### config.mk
export PLATFORM = ihp-sg13g2
export DESIGN_NAME = mips_multicycle_control_flat
export DESIGN_NICKNAME = d
export VERILOG_FILES = /design/src/rtl/mips_multicycle_control_if.sv /design/src/rtl/mips_multicycle_control.sv /design/src/flat_wrapper.sv
export SDC_FILE = /design/constraint.sdc
export NUM_CORES = 1
export LEC_CHECK = 0
export CAP_MARGIN = 30
export CORE_AREA = 35 35 98 101
export CTS_CLUSTER_SIZE = 4
export DETAILED_ROUTE_END_ITERATION = 16
export DIE_AREA = 0 0 133 136
export DONT_BUFFER_PORTS = 1
export GPL_TIMING_DRIVEN = 0
export PLACE_DENSITY = 0.76
export SLEW_MARGIN = 25
export SYNTH_ARGS = -nofsm -noshare
export SYNTH_HDL_FRONTEND = slang
export SYNTH_SLANG_ARGS = --single-unit
### constraint.sdc
create_clock -name clk -period 1.3 [get_ports clk]
set_clock_uncertainty 0.2 [all_clocks]
set_input_delay 0.195 -clock clk [delete_from_list [all_inputs] [get_ports clk]]
set_output_delay 0.195 -clock clk [all_outputs]
set_load 0.005 [all_outputs]
### src/rtl/mips_multicycle_control_if.sv
// Control/datapath bundle for the multi-cycle MIPS main control FSM.
// master = control unit (drives strobes), slave = datapath (drives IR opcode and flags).
interface mips_multicycle_control_if;
    logic [5:0] opcode;
    logic       zero;
    logic       mem_ready;
    logic       pc_en;
    logic [1:0] pc_source;
    logic       i_or_d;
    logic       mem_read;
    logic       mem_write;
    logic       ir_write;
    logic       reg_write;
    logic       reg_dst;
    logic       mem_to_reg;
    logic       alu_src_a;
    logic [1:0] alu_src_b;
    logic       ext_zero;
    logic [3:0] alu_op;
    logic       illegal_op;
    logic [3:0] state;

    modport master (
        input  opcode, zero, mem_ready,
        output pc_en, pc_source, i_or_d, mem_read, mem_write, ir_write, reg_write,
               reg_dst, mem_to_reg, alu_src_a, alu_src_b, ext_zero, alu_op,
               illegal_op, state
    );

    modport slave (
        output opcode, zero, mem_ready,
        input  pc_en, pc_source, i_or_d, mem_read, mem_write, ir_write, reg_write,
               reg_dst, mem_to_reg, alu_src_a, alu_src_b, ext_zero, alu_op,
               illegal_op, state
    );
endinterface

### src/rtl/mips_multicycle_control.sv
// Multi-cycle MIPS main control FSM: fetch/decode/execute/memory/write-back
// sequencing with registered Moore strobes; only the FETCH handshake strobes,
// pc_en and illegal_op are combined with live inputs.
module mips_multicycle_control (
    input  logic                             clk,
    input  logic                             rst_n,
    mips_multicycle_control_if.master        bus
);

    typedef enum logic [3:0] {
        S_IDLE      = 4'd0,
        S_FETCH     = 4'd1,
        S_DECODE    = 4'd2,
        S_MEM_ADDR  = 4'd3,
        S_MEM_READ  = 4'd4,
        S_MEM_WB    = 4'd5,
        S_MEM_WRITE = 4'd6,
        S_R_EXEC    = 4'd7,
        S_R_WB      = 4'd8,
        S_I_EXEC    = 4'd9,
        S_I_WB      = 4'd10,
        S_BRANCH    = 4'd11,
        S_JUMP      = 4'd12
    } state_t;

    localparam logic [5:0] OP_RTYPE = 6'b000000;
    localparam logic [5:0] OP_LW    = 6'b100011;
    localparam logic [5:0] OP_SW    = 6'b101011;
    localparam logic [5:0] OP_BEQ   = 6'b000100;
    localparam logic [5:0] OP_BNE   = 6'b000101;
    localparam logic [5:0] OP_ADDI  = 6'b001000;
    localparam logic [5:0] OP_ANDI  = 6'b001100;
    localparam logic [5:0] OP_ORI   = 6'b001101;
    localparam logic [5:0] OP_J     = 6'b000010;

    // Registered strobe set; fetch marks FETCH so ir_write/pc_write can be
    // qualified by mem_ready without decoding the state again.
    typedef struct packed {
        logic       pc_write;
        logic       pc_write_cond;
        logic       branch_ne;
        logic [1:0] pc_source;
        logic       i_or_d;
        logic       mem_read;
        logic       mem_write;
        logic       fetch;
        logic       reg_write;
        logic       reg_dst;
        logic       mem_to_reg;
        logic       alu_src_a;
        logic [1:0] alu_src_b;
        logic       ext_zero;
        logic [3:0] alu_op;
    } ctrl_t;

    state_t r_state;
    state_t w_nxt;
    ctrl_t  r_ctrl;
    logic   w_fetch_go;
    logic   w_pc_write;

    function automatic logic op_supported(input logic [5:0] op);
        case (op)
            OP_RTYPE, OP_LW, OP_SW, OP_BEQ, OP_BNE,
            OP_ADDI, OP_ANDI, OP_ORI, OP_J: return 1'b1;
            default:                        return 1'b0;
        endcase
    endfunction

    // Strobes for a given state; opcode is only consulted for states entered
    // from DECODE, where the IR is already stable.
    function automatic ctrl_t state_outputs(input state_t s, input logic [5:0] op);
        ctrl_t c;
        c = '0;
        case (s)
            S_FETCH: begin
                c.fetch     = 1'b1;
                c.mem_read  = 1'b1;
                c.alu_src_b = 2'd1;
            end
            S_DECODE:    c.alu_src_b = 2'd3;
            S_MEM_ADDR: begin
                c.alu_src_a = 1'b1;
                c.alu_src_b = 2'd2;
            end
            S_MEM_READ: begin
                c.mem_read = 1'b1;
                c.i_or_d   = 1'b1;
            end
            S_MEM_WB: begin
                c.reg_write  = 1'b1;
                c.mem_to_reg = 1'b1;
            end
            S_MEM_WRITE: begin
                c.mem_write = 1'b1;
                c.i_or_d    = 1'b1;
            end
            S_R_EXEC: begin
                c.alu_src_a = 1'b1;
                c.alu_op    = 4'd8;
            end
            S_R_WB: begin
                c.reg_write = 1'b1;
                c.reg_dst   = 1'b1;
            end
            S_I_EXEC: begin
                c.alu_src_a = 1'b1;
                c.alu_src_b = 2'd2;
                case (op)
                    OP_ANDI: begin c.alu_op = 4'd5; c.ext_zero = 1'b1; end
                    OP_ORI:  begin c.alu_op = 4'd7; c.ext_zero = 1'b1; end
                    default: c.alu_op = 4'd2;
                endcase
            end
            S_I_WB:      c.reg_write = 1'b1;
            S_BRANCH: begin
                c.alu_src_a     = 1'b1;
                c.alu_op        = 4'd1;
                c.pc_source     = 2'd1;
                c.pc_write_cond = 1'b1;
                c.branch_ne     = (op == OP_BNE);
            end
            S_JUMP: begin
                c.pc_write  = 1'b1;
                c.pc_source = 2'd2;
            end
            default: ;
        endcase
        return c;
    endfunction

    // Next-state selection, including memory wait holds and opcode dispatch.
    always_comb begin
        w_nxt = S_FETCH;
        case (r_state)
            S_IDLE:      w_nxt = S_FETCH;
            S_FETCH:     w_nxt = bus.mem_ready ? S_DECODE : S_FETCH;
            S_DECODE: begin
                case (bus.opcode)
                    OP_LW, OP_SW:             w_nxt = S_MEM_ADDR;
                    OP_RTYPE:                 w_nxt = S_R_EXEC;
                    OP_ADDI, OP_ANDI, OP_ORI: w_nxt = S_I_EXEC;
                    OP_BEQ, OP_BNE:           w_nxt = S_BRANCH;
                    OP_J:                     w_nxt = S_JUMP;
                    default:                  w_nxt = S_FETCH;
                endcase
            end
            S_MEM_ADDR:  w_nxt = (bus.opcode == OP_SW) ? S_MEM_WRITE : S_MEM_READ;
            S_MEM_READ:  w_nxt = bus.mem_ready ? S_MEM_WB : S_MEM_READ;
            S_MEM_WRITE: w_nxt = bus.mem_ready ? S_FETCH : S_MEM_WRITE;
            S_R_EXEC:    w_nxt = S_R_WB;
            S_I_EXEC:    w_nxt = S_I_WB;
            default:     w_nxt = S_FETCH;
        endcase
    end

    // State register with strobes registered for the state being entered.
    always_ff @(posedge clk or negedge rst_n) begin
        if (!rst_n) begin
            r_state <= S_IDLE;
            r_ctrl  <= '0;
        end else begin
            r_state <= w_nxt;
            r_ctrl  <= state_outputs(w_nxt, bus.opcode);
        end
    end

    assign w_fetch_go     = r_ctrl.fetch & bus.mem_ready;
    assign w_pc_write     = r_ctrl.pc_write | w_fetch_go;

    assign bus.pc_en      = w_pc_write | (r_ctrl.pc_write_cond & (bus.zero ^ r_ctrl.branch_ne));
    assign bus.ir_write   = w_fetch_go;
    assign bus.pc_source  = r_ctrl.pc_source;
    assign bus.i_or_d     = r_ctrl.i_or_d;
    assign bus.mem_read   = r_ctrl.mem_read;
    assign bus.mem_write  = r_ctrl.mem_write;
    assign bus.reg_write  = r_ctrl.reg_write;
    assign bus.reg_dst    = r_ctrl.reg_dst;
    assign bus.mem_to_reg = r_ctrl.mem_to_reg;
    assign bus.alu_src_a  = r_ctrl.alu_src_a;
    assign bus.alu_src_b  = r_ctrl.alu_src_b;
    assign bus.ext_zero   = r_ctrl.ext_zero;
    assign bus.alu_op     = r_ctrl.alu_op;
    // The opcode is only valid once the IR has loaded, so this is decoded live.
    assign bus.illegal_op = (r_state == S_DECODE) & ~op_supported(bus.opcode);
    assign bus.state      = r_state;

endmodule

### src/flat_wrapper.sv
// flat-port wrapper written by rule: the top's interface ports become plain ports
module mips_multicycle_control_flat 
  (clk, rst_n, bus_opcode, bus_zero, bus_mem_ready, bus_pc_en, bus_pc_source, bus_i_or_d, bus_mem_read, bus_mem_write, bus_ir_write, bus_reg_write, bus_reg_dst, bus_mem_to_reg, bus_alu_src_a, bus_alu_src_b, bus_ext_zero, bus_alu_op, bus_illegal_op, bus_state);
  mips_multicycle_control_if bus_i ();
  input  logic clk;
  input  logic rst_n;
  input wire logic [$bits(bus_i.opcode)-1:0] bus_opcode;
  input wire logic [$bits(bus_i.zero)-1:0] bus_zero;
  input wire logic [$bits(bus_i.mem_ready)-1:0] bus_mem_ready;
  output wire logic [$bits(bus_i.pc_en)-1:0] bus_pc_en;
  output wire logic [$bits(bus_i.pc_source)-1:0] bus_pc_source;
  output wire logic [$bits(bus_i.i_or_d)-1:0] bus_i_or_d;
  output wire logic [$bits(bus_i.mem_read)-1:0] bus_mem_read;
  output wire logic [$bits(bus_i.mem_write)-1:0] bus_mem_write;
  output wire logic [$bits(bus_i.ir_write)-1:0] bus_ir_write;
  output wire logic [$bits(bus_i.reg_write)-1:0] bus_reg_write;
  output wire logic [$bits(bus_i.reg_dst)-1:0] bus_reg_dst;
  output wire logic [$bits(bus_i.mem_to_reg)-1:0] bus_mem_to_reg;
  output wire logic [$bits(bus_i.alu_src_a)-1:0] bus_alu_src_a;
  output wire logic [$bits(bus_i.alu_src_b)-1:0] bus_alu_src_b;
  output wire logic [$bits(bus_i.ext_zero)-1:0] bus_ext_zero;
  output wire logic [$bits(bus_i.alu_op)-1:0] bus_alu_op;
  output wire logic [$bits(bus_i.illegal_op)-1:0] bus_illegal_op;
  output wire logic [$bits(bus_i.state)-1:0] bus_state;
  assign bus_i.opcode = bus_opcode;
  assign bus_i.zero = bus_zero;
  assign bus_i.mem_ready = bus_mem_ready;
  assign bus_pc_en = bus_i.pc_en;
  assign bus_pc_source = bus_i.pc_source;
  assign bus_i_or_d = bus_i.i_or_d;
  assign bus_mem_read = bus_i.mem_read;
  assign bus_mem_write = bus_i.mem_write;
  assign bus_ir_write = bus_i.ir_write;
  assign bus_reg_write = bus_i.reg_write;
  assign bus_reg_dst = bus_i.reg_dst;
  assign bus_mem_to_reg = bus_i.mem_to_reg;
  assign bus_alu_src_a = bus_i.alu_src_a;
  assign bus_alu_src_b = bus_i.alu_src_b;
  assign bus_ext_zero = bus_i.ext_zero;
  assign bus_alu_op = bus_i.alu_op;
  assign bus_illegal_op = bus_i.illegal_op;
  assign bus_state = bus_i.state;
  mips_multicycle_control u_core (.clk(clk), .rst_n(rst_n), .bus(bus_i));
endmodule
==> results of run 1 <==
## what timing repair did
action,CTS,global route
pin swaps,12,6
endpoints found under the hold margin,27,0
setup buffers,23,9
hold buffers,7,0
setup endpoints to repair,18,19
resized for setup,21,10
## logic make-up (layout without fill, tap and decap cells)
| group | after synthesis | after routing | share of synthesized area, % |
|---|---|---|---|
| XOR/XNOR | 1 | 1 | 0.707 |
| AND/OR/NAND/NOR | 65 | 65 | 31.4 |
| AO/OA/AOI/OAI | 14 | 14 | 7.51 |
| flip-flops | 21 | 21 | 50.1 |
| buffers and inverters | 21 | 71 | 10.2 |
## stage by stage
step / worst slack (ns) / cells / setup TNS, ns
after floorplan: 0.0838 / 122 / 0
after global placement: -0.0805 / 122 / -0.385
after detailed placement: -0.412 / 126 / -4.25
after CTS: -0.0905 / 162 / -0.768
after global routing: -0.276 / 172 / -3.16
final: -0.185 / 172 / -2.00
## report_power, final
| part | total [mW] | internal, mW | switching (mW) |
|---|---|---|---|
| Sequential | 1.17 | 1.09 | 0.0796 |
| Clock | 0.216 | 0.0837 | 0.132 |
| Combinational | 0.970 | 0.512 | 0.458 |
## worst register-to-register path, stage delays in order (launching register included)
cell and delay (ns):
dfrbpq_2 0.22, buf_8 0.08, buf_16 0.07, nor2b_2 0.11, buf_2 0.09, nand3b_1 0.10
a21o_2 0.19, buf_2 0.09, nand4_1 0.06, buf_4 0.11, o21ai_1 0.07
## cell type report
class,count,area (um^2)
fill,169,1140
sequential,21,1040
multi-input combinational,80,864
timing repair buffer,43,515
buffer,12,143
clock buffer,5,45.4
inverter,8,45.4
clock inverter,3,16.3
## cell usage after synthesis, drive strengths merged (2+ instances only)
master / n
nor4: 4
nand4: 3
inv: 8
dfrbpq: 21
and2: 2
nor2: 14
o21ai: 2
nand2: 3
or3: 3
nor2b: 7
or2: 2
a21oi: 8
nand3: 6
or4: 2
a21o: 2
nand2b: 4
nand3b: 4
buf: 13
nor3: 10
## routing by layer
metal   vias up  wire, um  GRT usage [%]
Metal1      526         -              -
Metal2      510      2730           10.1
Metal3       66      2160           5.00
Metal5        -         0              0
Metal4        0       446          0.583
## worst max path at each step
stage / end / cells past startpoint
final: u_core.bus.alu_src_b[0]$_DFF_PN0_ / 10
after global routing: u_core.bus.alu_src_b[0]$_DFF_PN0_ / 10
after CTS: u_core.bus.alu_src_b[0]$_DFF_PN0_ / 10
after detailed placement: u_core.bus.alu_src_b[0]$_DFF_PN0_ / 9
after global placement: u_core.bus.alu_src_b[1]$_DFF_PN0_ / 6
after floorplan: u_core.bus.alu_src_b[1]$_DFF_PN0_ / 6
==> results.md, run 1 <==
* Status: finished with violations
* Failing checks: setup timing
* Hold Path End: u_core.r_ctrl[17]$_DFF_PN0_
* R2R Path End: u_core.bus.alu_src_b[0]$_DFF_PN0_
* Max VDD drop at 6990 uV
* Setup WS post-layout at -0.185 ns
* PwrDens at 884 nW/um^2
* Post-DP Area at 2080 um^2
* Final design utilization at 70.1%
* CP bufs+invs at 5
* Setup violators final at 18
* Die area at 18100 um^2
* Vias in the first global route at 1011
* CP Data Required Time at 1.17 ns
* Drt wl/cell at 31.0 um
* Yosys top cell by area: dfrbpq_1
* Final Hold Fails at 0
* RSZ-0062 raised after global routing: true
* Max cap viols at 0
* Initial antenna violation count at 0
* DRC at 0
* Row count at 16
* GRT Residual Overflow at 0
* Post-synth top area share at 50.1%
* Syn avg cell area at 16.8 um^2
* Worst-skew pair later-pin latency at 0.20 ns
* Largest net degree at the start of global routing at 22
* Synthesis-stage register bit count at 21
* Slew Limit Fails at 0
* Final Wtd Congestion at 0.504
* Max Buffers Root-to-Sink at 2
* Top_reg_cell synth: dfrbpq_1
* Worst path slowest cell: dfrbpq_2
* Slowest cell delay on critical path at 0.22 ns
* Chip width at 133 um
* Final HPWL DP at 3280 um
* Clock root cell: buf_2
* Synth cell types at 33
* Commonest cells after routing, fill and taps aside: buf_1 (34), dfrbpq_1 (17), inv_1 (10), nor2_1 (10), buf_2 (9)
* Critical Path Start: u_core.bus.state[1]$_DFF_PN0_
* 1st-pass router iterations at 4
* FF-to-FF setup slack at -0.18 ns
* Most common cell after layout, fill and taps aside: buf_1
* Worst min path class: in2reg
* CTS tree: done
* Drt first-iter violations at 85
* Final antenna-violating net count at 0
* Final Critical Period at 1.48 ns
* Slew headroom at 89.1%
* Final wirelength at 5340 um
* Hold slack at 0.0249 ns
* Kind of critical path: reg2reg
* Finished layout cell area at 2670 um^2
* Number of inserted diodes at 0
* Delay-heaviest family, CP: buffers and inverters
* Worst slew pin tran at 0.273 ns
* Pins over their fanout limit at 0
* Total Routing Usage GR at 3.75%
* Most common cell on crit path: buf_2
* Critical register-to-register path startpoint: u_core.bus.state[1]$_DFF_PN0_
* Largest cells by area after synthesis: dfrbpq_1 (50%), buf_8 (4.6%), nor2_1 (4.6%)
* Origin of the worst min-delay path: bus_opcode[1]
* Worst setup EP type: flop
* Synthesized cell area at 2050 um^2
* Via Count at 1102
* Crit path max fanout at 6
* Area delta synth->final at 29.8%
* Synthesized net count at 132
* # H-tree levels at 2
* Max Fclk at 0.674 GHz
* Num CTS Buffers at 5
* Overall Power at 2.36 mW
* Worst Hold Depth at 4
* Worst Path Arrival at 1.36 ns
* Initial Util at 54.0%
* Global-route wire length before repair at 7240 um
* Period utilisation layout at 114%
* Startpoint types: flop
* Post-Syn Instances at 122
* Yosys warns at 1
* CTS sink cnt at 21
* Io pins at 33
* Count of input and output buffers at 0
* Worst reg2reg path depth at 10
* Clk slew on worst S/H paths at 0.06 ns
* Share of cells above drive strength 1 at 25.6%
* Chip height at 136 um
* N_taps at 0
* Final Net Count at 181
* Number of vias per cell at 6.41
* Core region area at 3800 um^2
* Leakage power at 92.1 nW
* Critical path, cell by cell: buf_8, buf_16, nor2b_2, buf_2, nand3b_1, a21o_2, buf_2, nand4_1, buf_4, o21ai_1
* Sequential element share of the synthesized area at 50.1%
Note: power is estimated with default switching activity, not from simulation.
==> run 2: changes to the inputs <==
--- a/config.mk
+++ b/config.mk
@@ -5,14 +5,15 @@
 export SDC_FILE = /design/constraint.sdc
 export NUM_CORES = 1
 export LEC_CHECK = 0
+export BUFFER_PORTS_ARGS = -buffer_cell sg13g2_buf_1
 export CAP_MARGIN = 30
-export CORE_AREA = 35 35 98 101
+export CORE_MARGIN = 35
+export CORE_UTILIZATION = 52
+export CTS_CLUSTER_DIAMETER = 60
 export CTS_CLUSTER_SIZE = 4
 export DETAILED_ROUTE_END_ITERATION = 16
-export DIE_AREA = 0 0 133 136
-export DONT_BUFFER_PORTS = 1
 export GPL_TIMING_DRIVEN = 0
-export PLACE_DENSITY = 0.76
+export PLACE_DENSITY = 0.85
 export SLEW_MARGIN = 25
 export SYNTH_ARGS = -nofsm -noshare
 export SYNTH_HDL_FRONTEND = slang
==> results.md, run 2 (synthesis gave the netlist of run 1 again) <==
* Fill cells at 149 (was 169)
* Global-route wire length before repair at 6940 um (was 7240 um)
* Number of vias per cell at 5.81 (was 6.41)
* Chip height at 133 um (was 136 um)
* Setup violators final at 8 (was 18)
* Setup_tns at -0.397 ns (was -2.00 ns)
* Period utilisation layout at 106% (was 114%)
* Worst-skew pair later-pin latency at 0.20 ns (about the same)
* Max Buffers Root-to-Sink at 2 (unchanged)
* Final Hold Fails at 0 (unchanged)
* Worst setup EP type: flop (unchanged)
* Die area at 17600 um^2 (was 18100 um^2)
* DR WL Metal3 at 2000 um (was 2160 um)
* Count of input and output buffers at 31 (was 0)
* Setup WS post-layout at -0.0776 ns (was -0.185 ns)
* Metal2 wire length at 2530 um (was 2730 um)
* DR top layer: Metal4 (unchanged)
* Worst Hold Depth at 3 (was 4)
* N_taps at 0 (unchanged)
* Num CTS Buffers at 5 (unchanged)
* Io pins at 33 (unchanged)
* Worst Path Arrival at 1.25 ns (was 1.36 ns)
* R2R Path End: u_core.bus.mem_read$_DFF_PN0_ (was u_core.bus.alu_src_b[0]$_DFF_PN0_)
* Share of cells above drive strength 1 at 22.5% (was 25.6%)
* Worst slew pin tran at 0.235 ns (was 0.273 ns)
* Final Wtd Congestion at 0.499 (was 0.504)
* Slew Limit Fails at 0 (unchanged)
* Max VDD drop at 5540 uV (was 6990 uV)
* Max Fclk at 0.726 GHz (was 0.674 GHz)
* # H-tree levels at 2 (unchanged)
* Via Count at 1109 (was 1102)
* Clk slew on worst S/H paths at 0.07 ns (was 0.06 ns)
* Chip width at 133 um (about the same)
* 1st-pass router iterations at 4 (unchanged)
* Vias in the first global route at 959 (was 1011)
* Register area at 1040 um^2 (unchanged)
* Core region area at 3540 um^2 (was 3800 um^2)
* Row count at 15 (was 16)
* Kind of critical path: reg2reg (unchanged)
* Final Net Count at 200 (was 181)
* Drt first-iter violations at 52 (was 85)
* Worst min path class: in2reg (unchanged)
* FF-to-FF setup slack at -0.08 ns (was -0.18 ns)
* Failing checks: setup timing (unchanged)
* Multi-input gate area at 880 um^2 (was 864 um^2)
* Clock root cell: buf_2 (unchanged)
* Largest net degree at the start of global routing at 9 (was 22)
* Max cap viols at 0 (unchanged)
* GRT Residual Overflow at 0 (unchanged)
* Status: finished with violations (unchanged)
* Crit path max fanout at 5 (was 6)
* Number of inserted diodes at 0 (unchanged)
* Final wirelength at 4910 um (was 5340 um)
* RSZ-0062 raised after global routing: true (unchanged)
* Final Critical Period at 1.38 ns (was 1.48 ns)
* CP Data Required Time at 1.18 ns (was 1.17 ns)
* DRC at 0 (unchanged)
* Routed Metal4 length at 381 um (was 446 um)
* Initial Util at 58.1% (was 54.0%)
* Initial antenna violation count at 0 (unchanged)
* Pins over their fanout limit at 0 (unchanged)
* CTS sink cnt at 21 (unchanged)
* Worst reg2reg path depth at 9 (was 10)
* Commonest cells after routing, fill and taps aside: buf_1 (65), dfrbpq_1 (17), inv_1 (10) (was buf_1 (34), dfrbpq_1 (17), inv_1 (10), nor2_1 (10), buf_2 (9))
* Leakage power at 73.8 nW (was 92.1 nW)
* Origin of the worst min-delay path: bus_opcode[0] (was bus_opcode[1])
* Final design utilization at 75.3% (was 70.1%)
* CTS tree: done (unchanged)
* Slew headroom at 90.6% (was 89.1%)
* Final antenna-violating net count at 0 (unchanged)
* Drt wl/cell at 25.7 um (was 31.0 um)
* Startpoint types: flop (unchanged)
* Hold Path End: u_core.r_ctrl[17]$_DFF_PN0_ (unchanged)
* Total Routing Usage GR at 3.66% (was 3.75%)
* Area delta synth->final at 29.8% (unchanged)
* Critical register-to-register path startpoint: u_core.bus.state[1]$_DFF_PN0_ (unchanged)
* PwrDens at 858 nW/um^2 (was 884 nW/um^2)
* Most common cell after layout, fill and taps aside: buf_1 (unchanged)
* Final HPWL DP at 3570 um (was 3280 um)
run 2: how the worst max path moves through the flow:
stage / start / to / cells after the start
global placement: bus_opcode[0] / u_core.bus.alu_op[2]$_DFF_PN0_ / 8
detailed placement: u_core.bus.state[1]$_DFF_PN0_ / u_core.bus.alu_src_b[0]$_DFF_PN0_ / 9
floorplan: u_core.bus.state[3]$_DFF_PN0_ / u_core.bus.alu_src_b[1]$_DFF_PN0_ / 6
global route: u_core.bus.state[3]$_DFF_PN0_ / u_core.bus.alu_src_b[0]$_DFF_PN0_ / 8
CTS: u_core.bus.state[3]$_DFF_PN0_ / u_core.bus.alu_src_b[0]$_DFF_PN0_ / 9
finish: u_core.bus.state[1]$_DFF_PN0_ / u_core.bus.mem_read$_DFF_PN0_ / 9
run 2: report_power, final:
part           total, mW  switching, mW  internal (mW)
clock              0.218          0.134         0.0836
combinational      0.907          0.464          0.443
sequential          1.16         0.0691           1.09
total               2.29          0.668           1.62
run 2: layout make-up:
| cell class | instances | share of cell area, % |
|---|---|---|
| clock inverters | 3 | 0.613 |
| flip-flops and latches | 21 | 38.9 |
| clock buffers | 5 | 1.70 |
| repair buffers | 63 | 19.2 |
| multi-input cells | 80 | 33.0 |
| plain buffers | 11 | 4.49 |
| inverters | 8 | 2.11 |
run 2: repair_timing:
action,CTS,global route
hold buffers,0,0
pin swaps,8,9
resized for setup,24,9
setup buffers,13,14
setup endpoints to repair,17,15
run 2: stage by stage:
step | hold WS, ns | cell area (um^2) | power (mW) | setup slack, ns | instances
after floorplan | 0.0847 | 2050 | 1.59 | 0.0838 | 122
after global placement | 0.155 | 2280 | 1.78 | -0.111 | 153
after detailed placement | 0.0696 | 2340 | 1.83 | -0.381 | 161
after CTS | 0.0505 | 2560 | 2.16 | -0.0491 | 180
after global routing | 0.0521 | 2670 | 2.40 | -0.125 | 191
final | 0.0721 | 2670 | 2.29 | -0.0776 | 191
run 2: per-layer routing:
layer / GRT usage [%] / up-vias
Metal1: - / 569
Metal2: 10.3 / 480
Metal3: 4.86 / 60
Metal5: 0 / -
Metal4: 0.0756 / 0
run 2: critical path, stage by stage, from the launching register on:
cell and delay [ns]:
dfrbpq_2 0.22, buf_8 0.08, nor2b_2 0.09, buf_1 0.07, and3_1 0.09, nor2_2 0.09
buf_1 0.08, nand4_1 0.14, buf_2 0.13, a21oi_2 0.06
==> run 3: changes to the inputs <==
--- a/config.mk
+++ b/config.mk
@@ -9,6 +9,7 @@
 export CAP_MARGIN = 30
 export CORE_MARGIN = 35
 export CORE_UTILIZATION = 52
+export CTS_BUF_LIST = sg13g2_buf_16
 export CTS_CLUSTER_DIAMETER = 60
 export CTS_CLUSTER_SIZE = 4
 export DETAILED_ROUTE_END_ITERATION = 16
==> results.md, run 3 (synthesis gave the netlist of run 1 again) <==
* Core region area at 3540 um^2 (unchanged)
* Most common cell after layout, fill and taps aside: buf_1 (unchanged)
* Commonest cells after routing, fill and taps aside: buf_1 (67), dfrbpq_1 (17), nor2_1 (11) (was buf_1 (65), dfrbpq_1 (17), inv_1 (10))
* CP Data Required Time at 1.10 ns (was 1.18 ns)
* N_taps at 0 (unchanged)
* Drt wl/cell at 27.9 um (was 25.7 um)
* Switch Pwr at 0.751 mW (was 0.668 mW)
* Register area at 1040 um^2 (unchanged)
* Leakage power at 66.6 nW (was 73.8 nW)
* Final Net Count at 204 (was 200)
* Period utilisation layout at 105% (was 106%)
* Multi-input gate area at 878 um^2 (was 880 um^2)
* Pins over their fanout limit at 0 (unchanged)
* Max VDD drop at 6570 uV (was 5540 uV)
* P_int at 2.12 mW (was 1.62 mW)
* Logic pwr share at 32.4% (was 39.7%)
* Failing checks: setup timing (unchanged)
* Hold Path End: u_core.r_ctrl[17]$_DFF_PN0_ (unchanged)
* Worst slew pin tran at 0.225 ns (was 0.235 ns)
* Share of cells above drive strength 1 at 22.6% (was 22.5%)
* Kind of critical path: reg2reg (unchanged)
* # H-tree levels at 2 (unchanged)
* Startpoint types: flop (unchanged)
* Clk slew on worst S/H paths at 0.02 ns (was 0.07 ns)
* Slew headroom at 91.0% (was 90.6%)
* Worst min path class: in2reg (unchanged)
* Seq pwr share at 40.8% (was 50.8%)
* Hold-fix buffers, CTS at 0 (unchanged)
* Fill cells at 132 (was 149)
* Final antenna-violating net count at 0 (unchanged)
* Row count at 15 (unchanged)
* Vias in the first global route at 1039 (was 959)
* Clock power frac at 26.8% (was 9.5%)
* Final wirelength at 5440 um (was 4910 um)
* Largest net degree at the start of global routing at 9 (unchanged)
* Origin of the worst min-delay path: bus_opcode[0] (unchanged)
* Drt first-iter violations at 52 (unchanged)
* Final Critical Period at 1.36 ns (was 1.38 ns)
* Final HPWL DP at 3570 um (unchanged)
* Clock root cell: buf_16 (was buf_2)
* Worst setup EP type: flop (unchanged)
* Area delta synth->final at 40.8% (was 29.8%)
* Num CTS Buffers at 5 (unchanged)
* Hold slack at 0.0881 ns (was 0.0721 ns)
* Die area at 17600 um^2 (unchanged)
* Number of inserted diodes at 0 (unchanged)
* 1st-pass router iterations at 4 (unchanged)
* Status: finished with violations (unchanged)
* PwrDens at 993 nW/um^2 (was 858 nW/um^2)
* Setup violators final at 9 (was 8)
* DRC at 0 (unchanged)
* Io pins at 33 (unchanged)
* GRT Residual Overflow at 0 (unchanged)
* Global-route wire length before repair at 7530 um (was 6940 um)
* Max Buffers Root-to-Sink at 2 (unchanged)
* Crit path max fanout at 7 (was 5)
* Max Fclk at 0.733 GHz (was 0.726 GHz)
* CTS sink cnt at 21 (unchanged)
* Slew Limit Fails at 0 (unchanged)
* Chip height at 133 um (unchanged)
* Total Routing Usage GR at 3.97% (was 3.66%)
* CTS tree: done (unchanged)
* Via Count at 1159 (was 1109)
* Worst reg2reg path depth at 7 (was 9)
* Worst-skew pair later-pin latency at 0.14 ns (was 0.20 ns)
* Max cap viols at 0 (unchanged)
* FF-to-FF setup slack at -0.06 ns (was -0.08 ns)
* Final Hold Fails at 0 (unchanged)
* Pre-CTS WS at -0.381 ns (unchanged)
* Critical Path Start: u_core.bus.state[3]$_DFF_PN0_ (was u_core.bus.state[1]$_DFF_PN0_)
* Worst Hold Depth at 3 (unchanged)
* Count of input and output buffers at 31 (unchanged)
* Critical register-to-register path startpoint: u_core.bus.state[3]$_DFF_PN0_ (was u_core.bus.state[1]$_DFF_PN0_)
* Worst Path Arrival at 1.16 ns (was 1.25 ns)
* Setup WS post-layout at -0.0643 ns (was -0.0776 ns)
* Final Wtd Congestion at 0.499 (unchanged)
* Initial Util at 58.1% (unchanged)
* Sw Share at 26.2% (was 29.2%)
* Chip width at 133 um (unchanged)
* Number of vias per cell at 5.94 (was 5.81)
* Initial antenna violation count at 0 (unchanged)
* R2R Path End: u_core.bus.alu_src_b[0]$_DFF_PN0_ (was u_core.bus.mem_read$_DFF_PN0_)
* RSZ-0062 raised after global routing: true (unchanged)
## run 3: worst max path at each step
stage | cells past startpoint | slack [ns] | end
global route | 7 | -0.13 | u_core.bus.alu_src_b[0]$_DFF_PN0_
global placement | 8 | -0.11 | u_core.bus.alu_op[2]$_DFF_PN0_
floorplan | 6 | 0.08 | u_core.bus.alu_src_b[1]$_DFF_PN0_
CTS | 9 | -0.03 | u_core.bus.alu_src_b[0]$_DFF_PN0_
detailed placement | 9 | -0.38 | u_core.bus.alu_src_b[0]$_DFF_PN0_
finish | 7 | -0.06 | u_core.bus.alu_src_b[0]$_DFF_PN0_
## run 3: what timing repair did
action,CTS,global route
gates resized for setup,26,9
hold endpoints to repair,0,0
pin swaps,8,12
setup buffers,18,12
setup endpoints to repair,16,14
## run 3: area by class of cell
class / count / share of cell area (%)
buffer: 11 / 4.14
inverter: 8 / 1.94
sequential: 21 / 35.8
clock buffer: 5 / 7.84
timing repair buffer: 67 / 19.3
clock inverter: 3 / 0.565
multi-input combinational: 80 / 30.4
## run 3: power groups by stage
stage               logic [mW]  registers, mW  clock network [mW]
global placement         0.634           1.15                   0
CTS                      0.819           1.16               0.773
floorplan                0.441           1.15                   0
global route              1.00           1.18               0.803
finish                   0.930           1.17               0.768
detailed placement       0.684           1.14                   0
## run 3: per-layer routing
layer   up-vias  routed length [um]  track usage, %
Metal1      576                   -               -
Metal5        -                  14               0
Metal2      507                2770            10.6
Metal3       74                2150            5.56
Metal4        2                 513           0.277
## run 3: worst max-delay path, cell delays in order (launching register included)
cell and delay (ns):
dfrbpq_2 0.27, nor2b_2 0.06, a21o_1 0.14, a22oi_1 0.09, buf_4 0.11, buf_8 0.07, nand4_1 0.15, o21ai_1 0.12
## run 3: per-stage QoR
step | total power [mW] | cell area [um^2] | setup TNS (ns) | util, % | instances
finish | 2.87 | 2890 | -0.418 | 81.7 | 195
global route | 2.99 | 2890 | -1.04 | 81.7 | 195
CTS | 2.75 | 2790 | -0.0584 | 78.9 | 185
global placement | 1.78 | 2280 | -0.625 | 64.4 | 153
floorplan | 1.59 | 2050 | 0 | - | 122
detailed placement | 1.83 | 2340 | -3.60 | 66.1 | 161
